--- src/rtl/fifo_uart_tx.sv ---
// UART transmitter fed from a show-ahead byte FIFO: start bit, 8 data bits LSB
// first, optional parity, 1 or 2 stop bits, with one idle cycle between frames.
module fifo_uart_tx #(
   parameter int unsigned CLKS_PER_BIT = 16,
   parameter bit          PARITY_EN    = 1'b0,
   parameter bit          PARITY_ODD   = 1'b0,
   parameter int unsigned STOP_BITS    = 1
) (
   input  logic       clk,
   input  logic       rst,
   input  logic       tx_en,
   input  logic [7:0] fifo_dout,
   input  logic       fifo_empty,
   output logic       fifo_read,
   output logic       tx,
   output logic       busy,
   output logic       tx_done
);

   typedef enum logic [2:0] {
      IDLE,
      START,
      DATA,
      PARITY,
      STOP
   } state_t;

   localparam logic [15:0] BAUD_LAST = 16'(CLKS_PER_BIT - 1);
   localparam logic        STOP_LAST = 1'(STOP_BITS - 1);

   state_t      state, state_next;
   logic [15:0] baud_cnt, baud_next;
   logic [2:0]  bit_cnt, bit_next;
   logic        stop_cnt, stop_next;
   logic [7:0]  shift_reg, shift_next;
   logic        parity_bit, parity_next;
   logic        tx_next, busy_next, done_next;
   logic        bit_end;

   assign bit_end = (baud_cnt == BAUD_LAST);

   // Pop the head byte on the same edge that latches it; never outside IDLE.
   assign fifo_read = (state == IDLE) && tx_en && !fifo_empty && !rst;

   always_comb begin
      // NOTE: every signal gets a default first so no path can infer a latch.
      state_next  = state;
      baud_next   = baud_cnt;
      bit_next    = bit_cnt;
      stop_next   = stop_cnt;
      shift_next  = shift_reg;
      parity_next = parity_bit;
      tx_next     = tx;
      busy_next   = busy;
      done_next   = 1'b0;

      if (state != IDLE) begin
         baud_next = bit_end ? 16'd0 : baud_cnt + 16'd1;
      end

      case (state)
         IDLE: begin
            tx_next = 1'b1;
            if (fifo_read) begin
               shift_next  = fifo_dout;
               parity_next = (^fifo_dout) ^ PARITY_ODD;
               busy_next   = 1'b1;
               tx_next     = 1'b0;
               baud_next   = 16'd0;
               bit_next    = 3'd0;
               stop_next   = 1'b0;
               state_next  = START;
            end
         end
         START: begin
            if (bit_end) begin
               tx_next    = shift_reg[0];
               state_next = DATA;
            end
         end
         DATA: begin
            if (bit_end) begin
               shift_next = {1'b0, shift_reg[7:1]};
               bit_next   = bit_cnt + 3'd1;
               if (bit_cnt == 3'd7) begin
                  if (PARITY_EN) begin
                     tx_next    = parity_bit;
                     state_next = PARITY;
                  end else begin
                     tx_next    = 1'b1;
                     state_next = STOP;
                  end
               end else begin
                  // tx is registered, so present the next bit one edge early.
                  tx_next = shift_reg[1];
               end
            end
         end
         PARITY: begin
            if (bit_end) begin
               tx_next    = 1'b1;
               state_next = STOP;
            end
         end
         STOP: begin
            if (bit_end) begin
               if (stop_cnt == STOP_LAST) begin
                  tx_next    = 1'b1;
                  busy_next  = 1'b0;
                  done_next  = 1'b1;
                  state_next = IDLE;
               end else begin
                  stop_next = stop_cnt + 1'b1;
               end
            end
         end
         default: begin
            tx_next    = 1'b1;
            busy_next  = 1'b0;
            state_next = IDLE;
         end
      endcase
   end

   always_ff @(posedge clk) begin
      // NOTE: state registers use non-blocking assignment so every register
      // samples the pre-edge value of every other.
      if (rst) begin
         state      <= IDLE;
         baud_cnt   <= 16'd0;
         bit_cnt    <= 3'd0;
         stop_cnt   <= 1'b0;
         shift_reg  <= 8'd0;
         parity_bit <= 1'b0;
         tx         <= 1'b1;
         busy       <= 1'b0;
         tx_done    <= 1'b0;
      end else begin
         state      <= state_next;
         baud_cnt   <= baud_next;
         bit_cnt    <= bit_next;
         stop_cnt   <= stop_next;
         shift_reg  <= shift_next;
         parity_bit <= parity_next;
         tx         <= tx_next;
         busy       <= busy_next;
         tx_done    <= done_next;
      end
   end

endmodule

--- config.mk ---
export PLATFORM = asap7
export DESIGN_NAME = fifo_uart_tx
export DESIGN_NICKNAME = d
export VERILOG_FILES = /design/src/rtl/fifo_uart_tx.sv
export SDC_FILE = /design/constraint.sdc
export NUM_CORES = 1
export LEC_CHECK = 0
export ABC_AREA = 1
export BUFFER_PORTS_ARGS = -buffer_cell BUFx2_ASAP7_75t_R
export CAP_MARGIN = 0
export CORE_AREA = 0.8 0.8 11 11.2
export CORNER = BC
export DETAILED_ROUTE_END_ITERATION = 8
export DIE_AREA = 0 0 11.8 12
export GPL_TIMING_DRIVEN = 0
export MAX_ROUTING_LAYER = M5
export PLACE_DENSITY = 0.58
export SYNTH_ARGS = -nofsm -noshare
export SYNTH_HDL_FRONTEND = slang
export SYNTH_SLANG_ARGS = --single-unit
--- constraint.sdc ---
# times in ps, capacitances in fF
create_clock -name clk -period 337 [get_ports clk]
set_input_delay 0 -clock clk [delete_from_list [all_inputs] [get_ports clk]]
set_output_delay 0 -clock clk [all_outputs]
set_load 0.5 [all_outputs]
==> metrics.cfg, run 1 <==
[run_status]
status = finished, final reports clean

[logic_synthesis]
average_footprint_of_a_synthesized_cell_um2 = 0.118
postSynthRegisterBits = 33
synth-warning-count = 1
ys_types = 27
post_synthesis_instance_area_um2 = 30.6
synth_sequential_area_ratio = 0.315
synthesized_instance_count = 259
mappedNetlistNets = 271

[routing]
wl_m4_um = 21
post-route-drc-count = 0
avgRoutedWirePerCell_um = 1.29
wl_m3_um = 236
detail_route.iter0.violations = 28
drtAntennaViolNets = 0
routed_wirelength_um = 485
wl_m2_um = 216
route.vias.total = 2050
routed_via_density = 5.44
detail_route.first_pass.iterations = 2

[place]
place.port_buffers = 14
globalplace.congestion = 0.605
dp_slack_ps = 132
dpl.hpwl_um = 367

[clock_tree]
cts.clk_slew.worst_paths_ps = 25
cts_buffers = 5
cts-root-buf = BUFx2_ASAP7_75t_R
clock_latency_reported_for_the_late_side_of_the_worst_skew_pair_ps = 38
post_cts.resized_instances = 0
max-clock-path-buffers = 2
htreeDepth = 2
tritoncts = done
clock_sinks = 33

[floorplanning]
io_pins = 16
core-area_um2 = 104
die_area_um2 = 142
start_util = 0.293
floorplan.die.width_um = 11.8
fp.dieH_um = 12
core.rowCount = 38

[timing]
worst_pin_slew_ps = 82.0
min_period_ps = 205
final_hold_viol_count = 0
max_slew_violation_count = 0
unrepaired_setup_endpoints_after_global_routing = false
setup-violations-final = 0
maxSlewHeadroom = 0.744
post-route-period-util = 0.609
skew_ps = 3.02
setup_slack_after_layout_ps = 132
fmaxAchievable_mhz = 4870
setup_total_negative_slack_ps = 0

[pwr]
comb_power_share = 0.150
ir_drop_uv = 1810
power.internal_mw = 0.201
clock_power_share = 0.305
sequentialPowerShare = 0.545
p_switching_mw = 0.0790
leakagePower_nw = 21.5
power.share.switching = 0.282
cell_area_power_density_nw_per_um2 = 7820

[finish]
layout_commonest_cell = BUFx2_ASAP7_75t_R
mostFrequentLayoutCells = BUFx2_ASAP7_75t_R (41), NAND2x1_ASAP7_75t_R (40), INVx1_ASAP7_75t_R (36)
n_fill_cell = 542
layout-drive-gt1-share = 0.286
diodes = 0
final_net_count = 312
area_growth_pct = 17.4
largest_reg_flops = 16

[min_path]
hold_path.class = in2reg
hp-start = tx_en
worstHoldEndpoint = baud_cnt[4]$_SDFF_PP0_
whs_path_depth = 4

[global_route]
via_count_of_the_first_global_routing_pass = 2040
globalRoute.totalOverflow = 0
global_route_wire_length_before_repair_um = 846
grt_util_all_layers = 0.0582
grt_max_degree = 11

[worst_setup_path]
worst-r2r-setup-slack_ps = 136
worstReg2RegStart = state[2]$_SDFFE_PP0P_
worst_ep_required_time_ps = 337
critPathMaxStageDelay_ps = 56
worstSetupStartpointType = flop
worst-endpoint-arrival_ps = 205
worst-r2r-cell-count = 6
critical_path.cell_chain = NAND2x2 > NOR2x2 > AND2x4 > BUFx3 > BUFx2
critPathCaptureType = output port
path_class = reg2out
regToRegEndpoint = shift_reg[1]$_SDFFE_PP0P_
crit_path_max_fanout = 10
worst_path_max_delay_cell = DFFHQNx1_ASAP7_75t_R

[job]
max_cap_viol_count = 0

synth_stat cells, drive strengths merged:
cell type | instances | area share
AND2 | 15 | 0.045
AND3 | 14 | 0.040
AND4 | 2 | 0.0067
AO21 | 13 | 0.037
AOI21 | 22 | 0.084
AOI211 | 1 | 0.0057
BUF | 7 | 0.022
DFFHQN | 33 | 0.31
INV | 40 | 0.062
NAND2 | 45 | 0.14
NAND3 | 5 | 0.026
NOR2 | 31 | 0.098
NOR3 | 2 | 0.010
OA21 | 5 | 0.017
OAI21 | 19 | 0.073
OR3 | 2 | 0.0057
OR4 | 1 | 0.0038
XOR2 | 2 | 0.010
what timing repair did:
item,in CTS,in global routing
setup buffers,0,0
hold endpoints to repair,18,0
hold buffers,20,0
setup endpoints to repair,0,0
power groups by stage:
stage          Clock, mW  Sequential, mW  Combinational (mW)
5_1_grt           0.0919           0.153              0.0445
6_report          0.0855           0.153              0.0420
4_1_cts           0.0876           0.153              0.0425
2_1_floorplan          0           0.159              0.0309
3_5_place_dp           0           0.159              0.0374
3_3_place_gp           0           0.159              0.0373
worst max-delay path: cells and delay by family (launching register included):
kind	cells	cell delay, ps
and+or+nand+nor	3	64
buffers and inverters	2	42
DFF	1	56
how the worst max path moves through the flow:
stage,end,slack (ps),startpoint
floorplan,baud_cnt[7]$_SDFF_PP0_,146,state[0]$_SDFFE_PP0P_
global route,fifo_read,123,state[1]$_SDFFE_PP0P_
global placement,shift_reg[0]$_SDFFE_PP0P_,131,state[2]$_SDFFE_PP0P_
CTS,fifo_read,131,state[1]$_SDFFE_PP0P_
detailed placement,shift_reg[0]$_SDFFE_PP0P_,132,state[2]$_SDFFE_PP0P_
finish,fifo_read,132,state[1]$_SDFFE_PP0P_
cell type report:
type | count | area (um^2) | share of cell area
inverters | 40 | 1.88 | 0.0524
flip-flops and latches | 33 | 9.62 | 0.268
plain buffers | 7 | 0.685 | 0.0191
repair buffers | 34 | 2.48 | 0.0691
multi-input cells | 179 | 18.4 | 0.512
clock inverters | 1 | 0.0729 | 0.00203
clock buffers | 7 | 0.554 | 0.0154
well taps | 76 | 2.22 | 0.0618
through the flow:
stage	power, mW	cells	hold slack, ps	utilization	cell area [um^2]
after floorplan	0.190	259	5.18	-	30.6
after global placement	0.196	349	14.0	0.324	33.8
after detailed placement	0.196	349	14.3	0.324	33.8
after CTS	0.283	377	3.92	0.344	35.9
after global routing	0.290	377	2.52	0.344	35.9
final	0.281	377	5.08	0.344	35.9
logic make-up (layout without fill, tap and decap cells):
kind of cell	after synthesis	count (layout)	share of synthesized area
xor+xnor	2	2	0.0105
simple gates	117	117	0.375
buf+inv	47	89	0.0840
compound gates	60	60	0.216
flops	33	33	0.315
layer usage:
metal,vias up,part of all wire,global-route usage
M7,-,0,-
M6,0,0,-
M5,0,0.023,0.0117
M4,15,0.043,0.0152
M3,48,0.49,0.0895
M2,1086,0.45,0.102
M1,901,-,-
Note: power is estimated with default switching activity, not from simulation.
==> run 2: changes to the inputs <==
ABC_AREA = 0   (was 1)
CORE_AREA = 0.8 0.8 10.1 10.3   (was 0.8 0.8 11 11.2)
DIE_AREA = 0 0 10.9 11.1   (was 0 0 11.8 12)
clock period = 210 ps   (was 337 ps; I/O delays follow)
==> run 2 against run 1 <==
Effect of this change:
- largest power group unchanged
- combinational power is 110% higher
- largest cell class unchanged
- wire length is 6.4% lower
- synthesized area is 18% lower
- first-iteration DRC count is 7.1% higher
- synthesized cell count is 25% lower
- cell area is 14% lower
- clock power is 59% higher
- register-to-register slack worse by 140 ps
- die area is 15% lower
- core utilization is 0.87 points higher
- highest routed layer unchanged
- critical endpoint is now baud_cnt[7]$_SDFF_PP0_
==> metrics.cfg, run 2 <==
[pwr]
leakagePower_nw = 19.6  ; -8.6%
power.internal_mw = 0.345  ; +71%
power.share.switching = 0.274  ; -0.00736
ir_drop_uv = 3340  ; +84%
cell_area_power_density_nw_per_um2 = 15300  ; +96%
comb_power_share = 0.184  ; +0.034
clock_power_share = 0.286  ; -0.019
p_switching_mw = 0.130  ; +65%
sequentialPowerShare = 0.531  ; -0.014

[worst_setup_path]
crit_path_max_fanout = 10  ; unchanged
cell_family_contributing_the_most_delay_on_the_critical_path = simple AND/OR/NAND/NOR gates
path_class = reg2reg
timing.critical_path.mode_cell = BUFx6f_ASAP7_75t_R
worst_ep_required_time_ps = 241  ; -96 ps
worst-path-buf-inv = 2  ; unchanged
critPathMaxStageDelay_ps = 40  ; -15 ps
worst-endpoint-arrival_ps = 240  ; +35 ps
critical_path.cell_chain = BUFx6f > AND3x4 > OR5x1 > BUFx6f > OR3x1 > XOR2x2 > AND2x2
worstSetupStartpointType = flop
critPathCaptureType = flop
worst_path_max_delay_cell = DFFHQNx1_ASAP7_75t_R

[clock_tree]
cts-root-buf = BUFx2_ASAP7_75t_R
clock_sinks = 33  ; unchanged
max-clock-path-buffers = 2  ; unchanged
clock_latency_reported_for_the_late_side_of_the_worst_skew_pair_ps = 37  ; about the same
htreeDepth = 2  ; unchanged
cts.clk_slew.worst_paths_ps = 24  ; about the same
cts_buffers = 5  ; unchanged
tritoncts = done

[timing]
maxSlewHeadroom = 0.840  ; +0.0960
setup_slack_after_layout_ps = 0.504  ; -131 ps
fmaxAchievable_mhz = 4770
setup-violations-final = 0  ; unchanged
min_period_ps = 209
max_slew_violation_count = 0  ; unchanged
skew_ps = 2.81  ; -0.205 ps
unrepaired_setup_endpoints_after_global_routing = true
worst_pin_slew_ps = 51.2  ; -30.7 ps
final_hold_viol_count = 0  ; unchanged
post-route-period-util = 0.998

[finish]
final_net_count = 252  ; -19%
n_fill_cell = 436  ; -20%
area_growth_pct = 23.2
ff_latch_area_um2 = 9.64  ; +0.15%
diodes = 0  ; unchanged
layoutNonFillerInstCount = 311  ; -18%
layout-drive-gt1-share = 0.386  ; +0.100
multi_input_logic_area_um2 = 13.9  ; -24%
final_cell_area_um2 = 31.0  ; -14%
mostFrequentLayoutCells = BUFx2_ASAP7_75t_R (39), DFFHQNx1_ASAP7_75t_R (32), AND3x1_ASAP7_75t_R (22)
layout_commonest_cell = BUFx2_ASAP7_75t_R
largest_reg_flops = 16  ; unchanged

[floorplanning]
die_area_um2 = 121  ; -15%
core-area_um2 = 87.8  ; -16%
start_util = 0.287  ; -0.00685
floorplan.die.width_um = 10.9  ; -7.6%
io_pins = 16  ; unchanged
core.rowCount = 35  ; -7.9%
fp.dieH_um = 11.1  ; -7.5%

[logic_synthesis]
synth_sequential_area_ratio = 0.383  ; +0.0677
synthMostInstantiatedCell = DFFHQNx1_ASAP7_75t_R
synth_top_cells_by_count = DFFHQNx1_ASAP7_75t_R (33), AND3x1_ASAP7_75t_R (22), NAND2x1_ASAP7_75t_R (20), INVx1_ASAP7_75t_R (18)
mappedNetlistNets = 206  ; -24%
proportion_of_register_bits_with_asynchronous_set_or_reset_after_synthesis = 0  ; unchanged
ys_types = 28  ; +3.7%
postSynthRegisterBits = 33  ; unchanged
post_synthesis_instance_area_um2 = 25.2  ; -18%
yosys_most_used_dff = DFFHQNx1_ASAP7_75t_R
synth-warning-count = 1  ; unchanged
netlist_top_cells_area = DFFHQNx1_ASAP7_75t_R (38%), AND3x1_ASAP7_75t_R (7.7%), NAND2x1_ASAP7_75t_R (7.0%)
yosys.area.top_type_share = 0.383  ; +0.0677
yosys.area.top_type = DFFHQNx1_ASAP7_75t_R
average_footprint_of_a_synthesized_cell_um2 = 0.130  ; +9.9%
synthesized_instance_count = 194  ; -25%

[routing]
detail_route.iter0.violations = 30  ; +7.1%
routed_wirelength_um = 454  ; -6.4%
routed_via_density = 5.79  ; +6.5%
drtAntennaViolNets = 0  ; unchanged
detail_route.first_pass.iterations = 2  ; unchanged
avgRoutedWirePerCell_um = 1.46  ; +13%
post-route-drc-count = 0  ; unchanged
route.vias.total = 1801  ; -12%

[global_route]
grt_util_all_layers = 0.0615  ; +0.00333
global_route_wire_length_before_repair_um = 750  ; -11%
via_count_of_the_first_global_routing_pass = 1718  ; -16%
grt_max_degree = 11  ; unchanged
globalRoute.totalOverflow = 0  ; unchanged

[job]
max_cap_viol_count = 0  ; unchanged

[place]
dpl-instance-area_um2 = 28.2  ; -17%
dp_slack_ps = -5.83  ; -137 ps
number_of_instances_in_the_placed_design = 278  ; -20%
globalplace.congestion = 0.566  ; -6.4%
dpl.hpwl_um = 314  ; -14%
place.port_buffers = 14  ; unchanged

[run_status]
status = finished, final reports clean

[min_path]
hold_path.class = in2reg

==> run 2: layout make-up <==
type,instances,area share
clock buffers,7,0.0179
clock inverters,1,0.00235
multi-input cells,133,0.449
well taps,70,0.0659
repair buffers,39,0.0969
flip-flops and latches,33,0.311
plain buffers,10,0.0315
inverters,18,0.0254
==> run 2: what timing repair did <==
action | 4_1_cts | 5_1_grt
endpoints found under the hold margin | 15 | 0
setup endpoints to repair | 3 | 3
setup buffers | 3 | 8
gates cloned | 0 | 0
hold buffers | 14 | 0
pin swaps | 1 | 3
resized for setup | 3 | 0
==> run 2: cell families after synthesis <==
kind of cell              Yosys count  synth area share
and+or+nand+nor                    86             0.312
AOI/OAI and AO/OA                  42             0.205
xor gates and xnor gates            5            0.0319
DFF                                33             0.383
buffers and inverters              28            0.0678
==> run 2: per-layer routing <==
layer	vias up	wire length, um	GRT usage
M2	963	211	0.107
M7	-	0	-
M3	53	217	0.0952
M1	776	-	-
M4	9	14	0.0108
M5	0	11	0.0166
M6	0	0	-
==> run 2: worst register-to-register path: cells and delay by family (launching register included) <==
kind,cells,stage delay (ps)
AND/OR/NAND/NOR,4,102
flip-flops,1,40
buffers and inverters,2,33
XOR/XNOR,1,27
==> run 2: through the flow <==
stage          TNS (ps)  total power, mW  utilization  hold WS [ps]
2_1_floorplan         0            0.321            -          7.96
4_1_cts               0            0.471        0.345         0.627
5_1_grt           -4.36            0.489        0.353         0.639
3_3_place_gp      -37.2            0.336        0.321          20.2
3_5_place_dp      -36.8            0.336        0.321          20.2
6_report              0            0.475        0.353         0.967
==> run 2: power by group through the flow <==
stage          Clock, mW  Combinational (mW)  Sequential, mW
5_1_grt            0.145              0.0913           0.253
3_5_place_dp           0              0.0738           0.262
6_report           0.136              0.0873           0.252
2_1_floorplan          0              0.0597           0.262
4_1_cts            0.138              0.0806           0.252
3_3_place_gp           0              0.0738           0.262
==> run 2: final timing paths <==
check / endpoint / slack, ps / startpoint / cells past startpoint
setup / recovery: baud_cnt[7]$_SDFF_PP0_ / 0.5 / state[1]$_SDFFE_PP0P_ / 7
hold / removal: state[0]$_SDFFE_PP0P_ / 1 / tx_en / 4
setup reg to reg: baud_cnt[7]$_SDFF_PP0_ / 0.5 / state[1]$_SDFFE_PP0P_ / 7
hold reg to reg: baud_cnt[14]$_SDFF_PP0_ / 48 / baud_cnt[14]$_SDFF_PP0_ / 2
==> run 3: changes to the inputs <==
--- a/config.mk
+++ b/config.mk
@@ -14,3 +14,3 @@
 export DIE_AREA = 0 0 10.9 11.1
-export GPL_TIMING_DRIVEN = 0
+export GPL_TIMING_DRIVEN = 1
 export MAX_ROUTING_LAYER = M5
==> constraint.sdc (replaced) <==
# times in ps, capacitances in fF
create_clock -name clk -period 210 [get_ports clk]
set_input_delay 31.5 -clock clk [delete_from_list [all_inputs] [get_ports clk]]
set_output_delay 31.5 -clock clk [all_outputs]
set_load 0.5 [all_outputs]
==> run 3 against run 2 <==
Effect of this change:
- clock skew grew 0.50 ps
- die area is the same
- cell area shrank 3.2%
- register-to-register slack gained 7 ps
- clock-buffer cell count grew 1
- clock power grew 37%
- sequential cell count is the same
- core utilization shrank 1.1 points
- largest power group unchanged
==> metrics.cfg, run 3 (synthesized netlist as in run 2, its figures left out) <==
[run_status]
status = finished, final reports clean

[routing]
wl_m3_um = 202  ; -6.9%
drtAntennaViolNets = 0  ; unchanged
routed_wirelength_um = 436  ; -4.0%
detail_route.first_pass.iterations = 3  ; +1
post-route-drc-count = 0  ; unchanged
wl_m4_um = 20  ; +43%
route.vias.total = 1721  ; -4.4%
wl_m2_um = 201  ; -4.7%
routed_via_density = 5.81  ; +0.40%
avgRoutedWirePerCell_um = 1.47  ; +0.90%
detail_route.iter0.violations = 19  ; -37%

[global_route]
grt_util_all_layers = 0.0615  ; about the same
grt_max_degree = 16  ; +5
globalRoute.totalOverflow = 0  ; unchanged
global_route_wire_length_before_repair_um = 752  ; +0.27%
via_count_of_the_first_global_routing_pass = 1746  ; +1.6%

[worst_setup_path]
critPathMaxStageDelay_ps = 42  ; +2 ps
worst-path-buf-inv = 4  ; +2
worst-endpoint-arrival_ps = 228  ; -13 ps
critPathCaptureType = flop
timing.critical_path.mode_cell = BUFx3_ASAP7_75t_R
worstSetupStartpointType = flop
worst_path_max_delay_cell = DFFHQNx1_ASAP7_75t_R
critical_path.cell_chain = BUFx3 > BUFx3 > INVx1 > OR3x1 > OR3x2 > BUFx3 > AND3x1 > AOI211x1
crit_path_max_fanout = 8  ; -2
worst_setup_path_startpoint = state[2]$_SDFFE_PP0P_
worstReg2RegStart = state[2]$_SDFFE_PP0P_
cell_family_contributing_the_most_delay_on_the_critical_path = simple AND/OR/NAND/NOR gates
path_class = reg2reg
worst_ep_required_time_ps = 235  ; -5 ps

[finish]
n_fill_cell = 425  ; -2.5%
ff_latch_area_um2 = 9.62  ; -0.15%
multi_input_logic_area_um2 = 13.8  ; -0.63%
layoutNonFillerInstCount = 296  ; -4.8%
diodes = 0  ; unchanged
mostFrequentLayoutCells = DFFHQNx1_ASAP7_75t_R (33), AND3x1_ASAP7_75t_R (22), BUFx2_ASAP7_75t_R (21)
final_net_count = 237  ; -6.0%
layout_commonest_cell = DFFHQNx1_ASAP7_75t_R
layout-drive-gt1-share = 0.345  ; -0.0408
area_growth_pct = 19.3
largest_reg_flops = 16  ; unchanged

[place]
dpl.hpwl_um = 323  ; +2.9%
globalplace.congestion = 0.572  ; +0.97%
place.port_buffers = 15  ; +1
dp_slack_ps = 9.52  ; +15.4 ps
number_of_instances_in_the_placed_design = 285  ; +2.5%

[floorplanning]
die_area_um2 = 121  ; unchanged
core.rowCount = 35  ; unchanged
core-area_um2 = 87.8  ; unchanged
floorplan.die.width_um = 10.9  ; unchanged
start_util = 0.287  ; unchanged
fp.dieH_um = 11.1  ; unchanged
io_pins = 16  ; unchanged

[timing]
setup-violations-final = 0  ; unchanged
setup_slack_after_layout_ps = 7.85  ; +7.35 ps
maxSlewHeadroom = 0.842  ; +0.00167
worst_pin_slew_ps = 50.7  ; -0.536 ps
fmaxAchievable_mhz = 4950  ; +3.6%
min_period_ps = 202  ; -7.35 ps
final_hold_viol_count = 0  ; unchanged
unrepaired_setup_endpoints_after_global_routing = false
skew_ps = 3.32  ; +0.503 ps
setup_total_negative_slack_ps = 0  ; unchanged
post-route-period-util = 0.963  ; -0.0350
max_slew_violation_count = 0  ; unchanged

[pwr]
leakagePower_nw = 19.1  ; -2.9%
ir_drop_uv = 3390  ; +1.7%
cell_area_power_density_nw_per_um2 = 17200  ; +12%

[clock_tree]
max-clock-path-buffers = 2  ; unchanged
clock_sinks = 33  ; unchanged
htreeDepth = 2  ; unchanged
cts_buffers = 5  ; unchanged
hold_fix_buffers_at_cts = 0  ; -14
clock_latency_reported_for_the_late_side_of_the_worst_skew_pair_ps = 38  ; about the same
cts-root-buf = BUFx2_ASAP7_75t_R
cts.clk_slew.worst_paths_ps = 25  ; about the same
tritoncts = done

[min_path]
hold_path.class = in2reg
hp-start = fifo_dout[7]

[job]
max_cap_viol_count = 0  ; unchanged

-- run 3: worst paths after layout --
check / to / slack (ps) / cells past startpoint
min reg2reg: baud_cnt[14]$_SDFF_PP0_ / 48 / 2
max: shift_reg[5]$_SDFFE_PP0P_ / 8 / 8
min: shift_reg[7]$_SDFFE_PP0P_ / 8 / 2
max reg2reg: shift_reg[5]$_SDFFE_PP0P_ / 8 / 8
-- run 3: per-layer routing --
metal	part of all wire	track usage
M2	0.46	0.109
M3	0.46	0.0913
M4	0.046	0.0128
M5	0.025	0.0173
M6	0	-
M7	0	-
-- run 3: metrics by stage --
stage	hold slack [ps]	utilization	area, um^2	power, mW
floorplan	39.5	-	25.2	0.321
global placement	46.2	0.328	28.8	0.337
detailed placement	46.0	0.328	28.8	0.338
CTS	7.16	0.340	29.8	0.517
global route	6.56	0.342	30.0	0.527
finish	7.95	0.342	30.0	0.515
-- run 3: cell type report --
cell class / count / area share
well taps: 70 / 0.0680
clock buffers: 8 / 0.0301
multi-input cells: 133 / 0.461
repair buffers: 34 / 0.0938
inverters: 18 / 0.0262
flip-flops and latches: 33 / 0.321
-- run 3: report_power, final --
group | switching (mW) | leakage (nW) | internal [mW]
clock network | 0.0837 | 0.718 | 0.102
registers | 0.00391 | 5.38 | 0.247
logic | 0.0402 | 13.0 | 0.0375
-- run 3: repair_timing --
item / in CTS / in global routing
endpoints found under the hold margin: 0 / 0
setup endpoints to repair: 1 / 7
setup buffers: 1 / 2
gates cloned: 0 / 0
gates resized for setup: 2 / 1
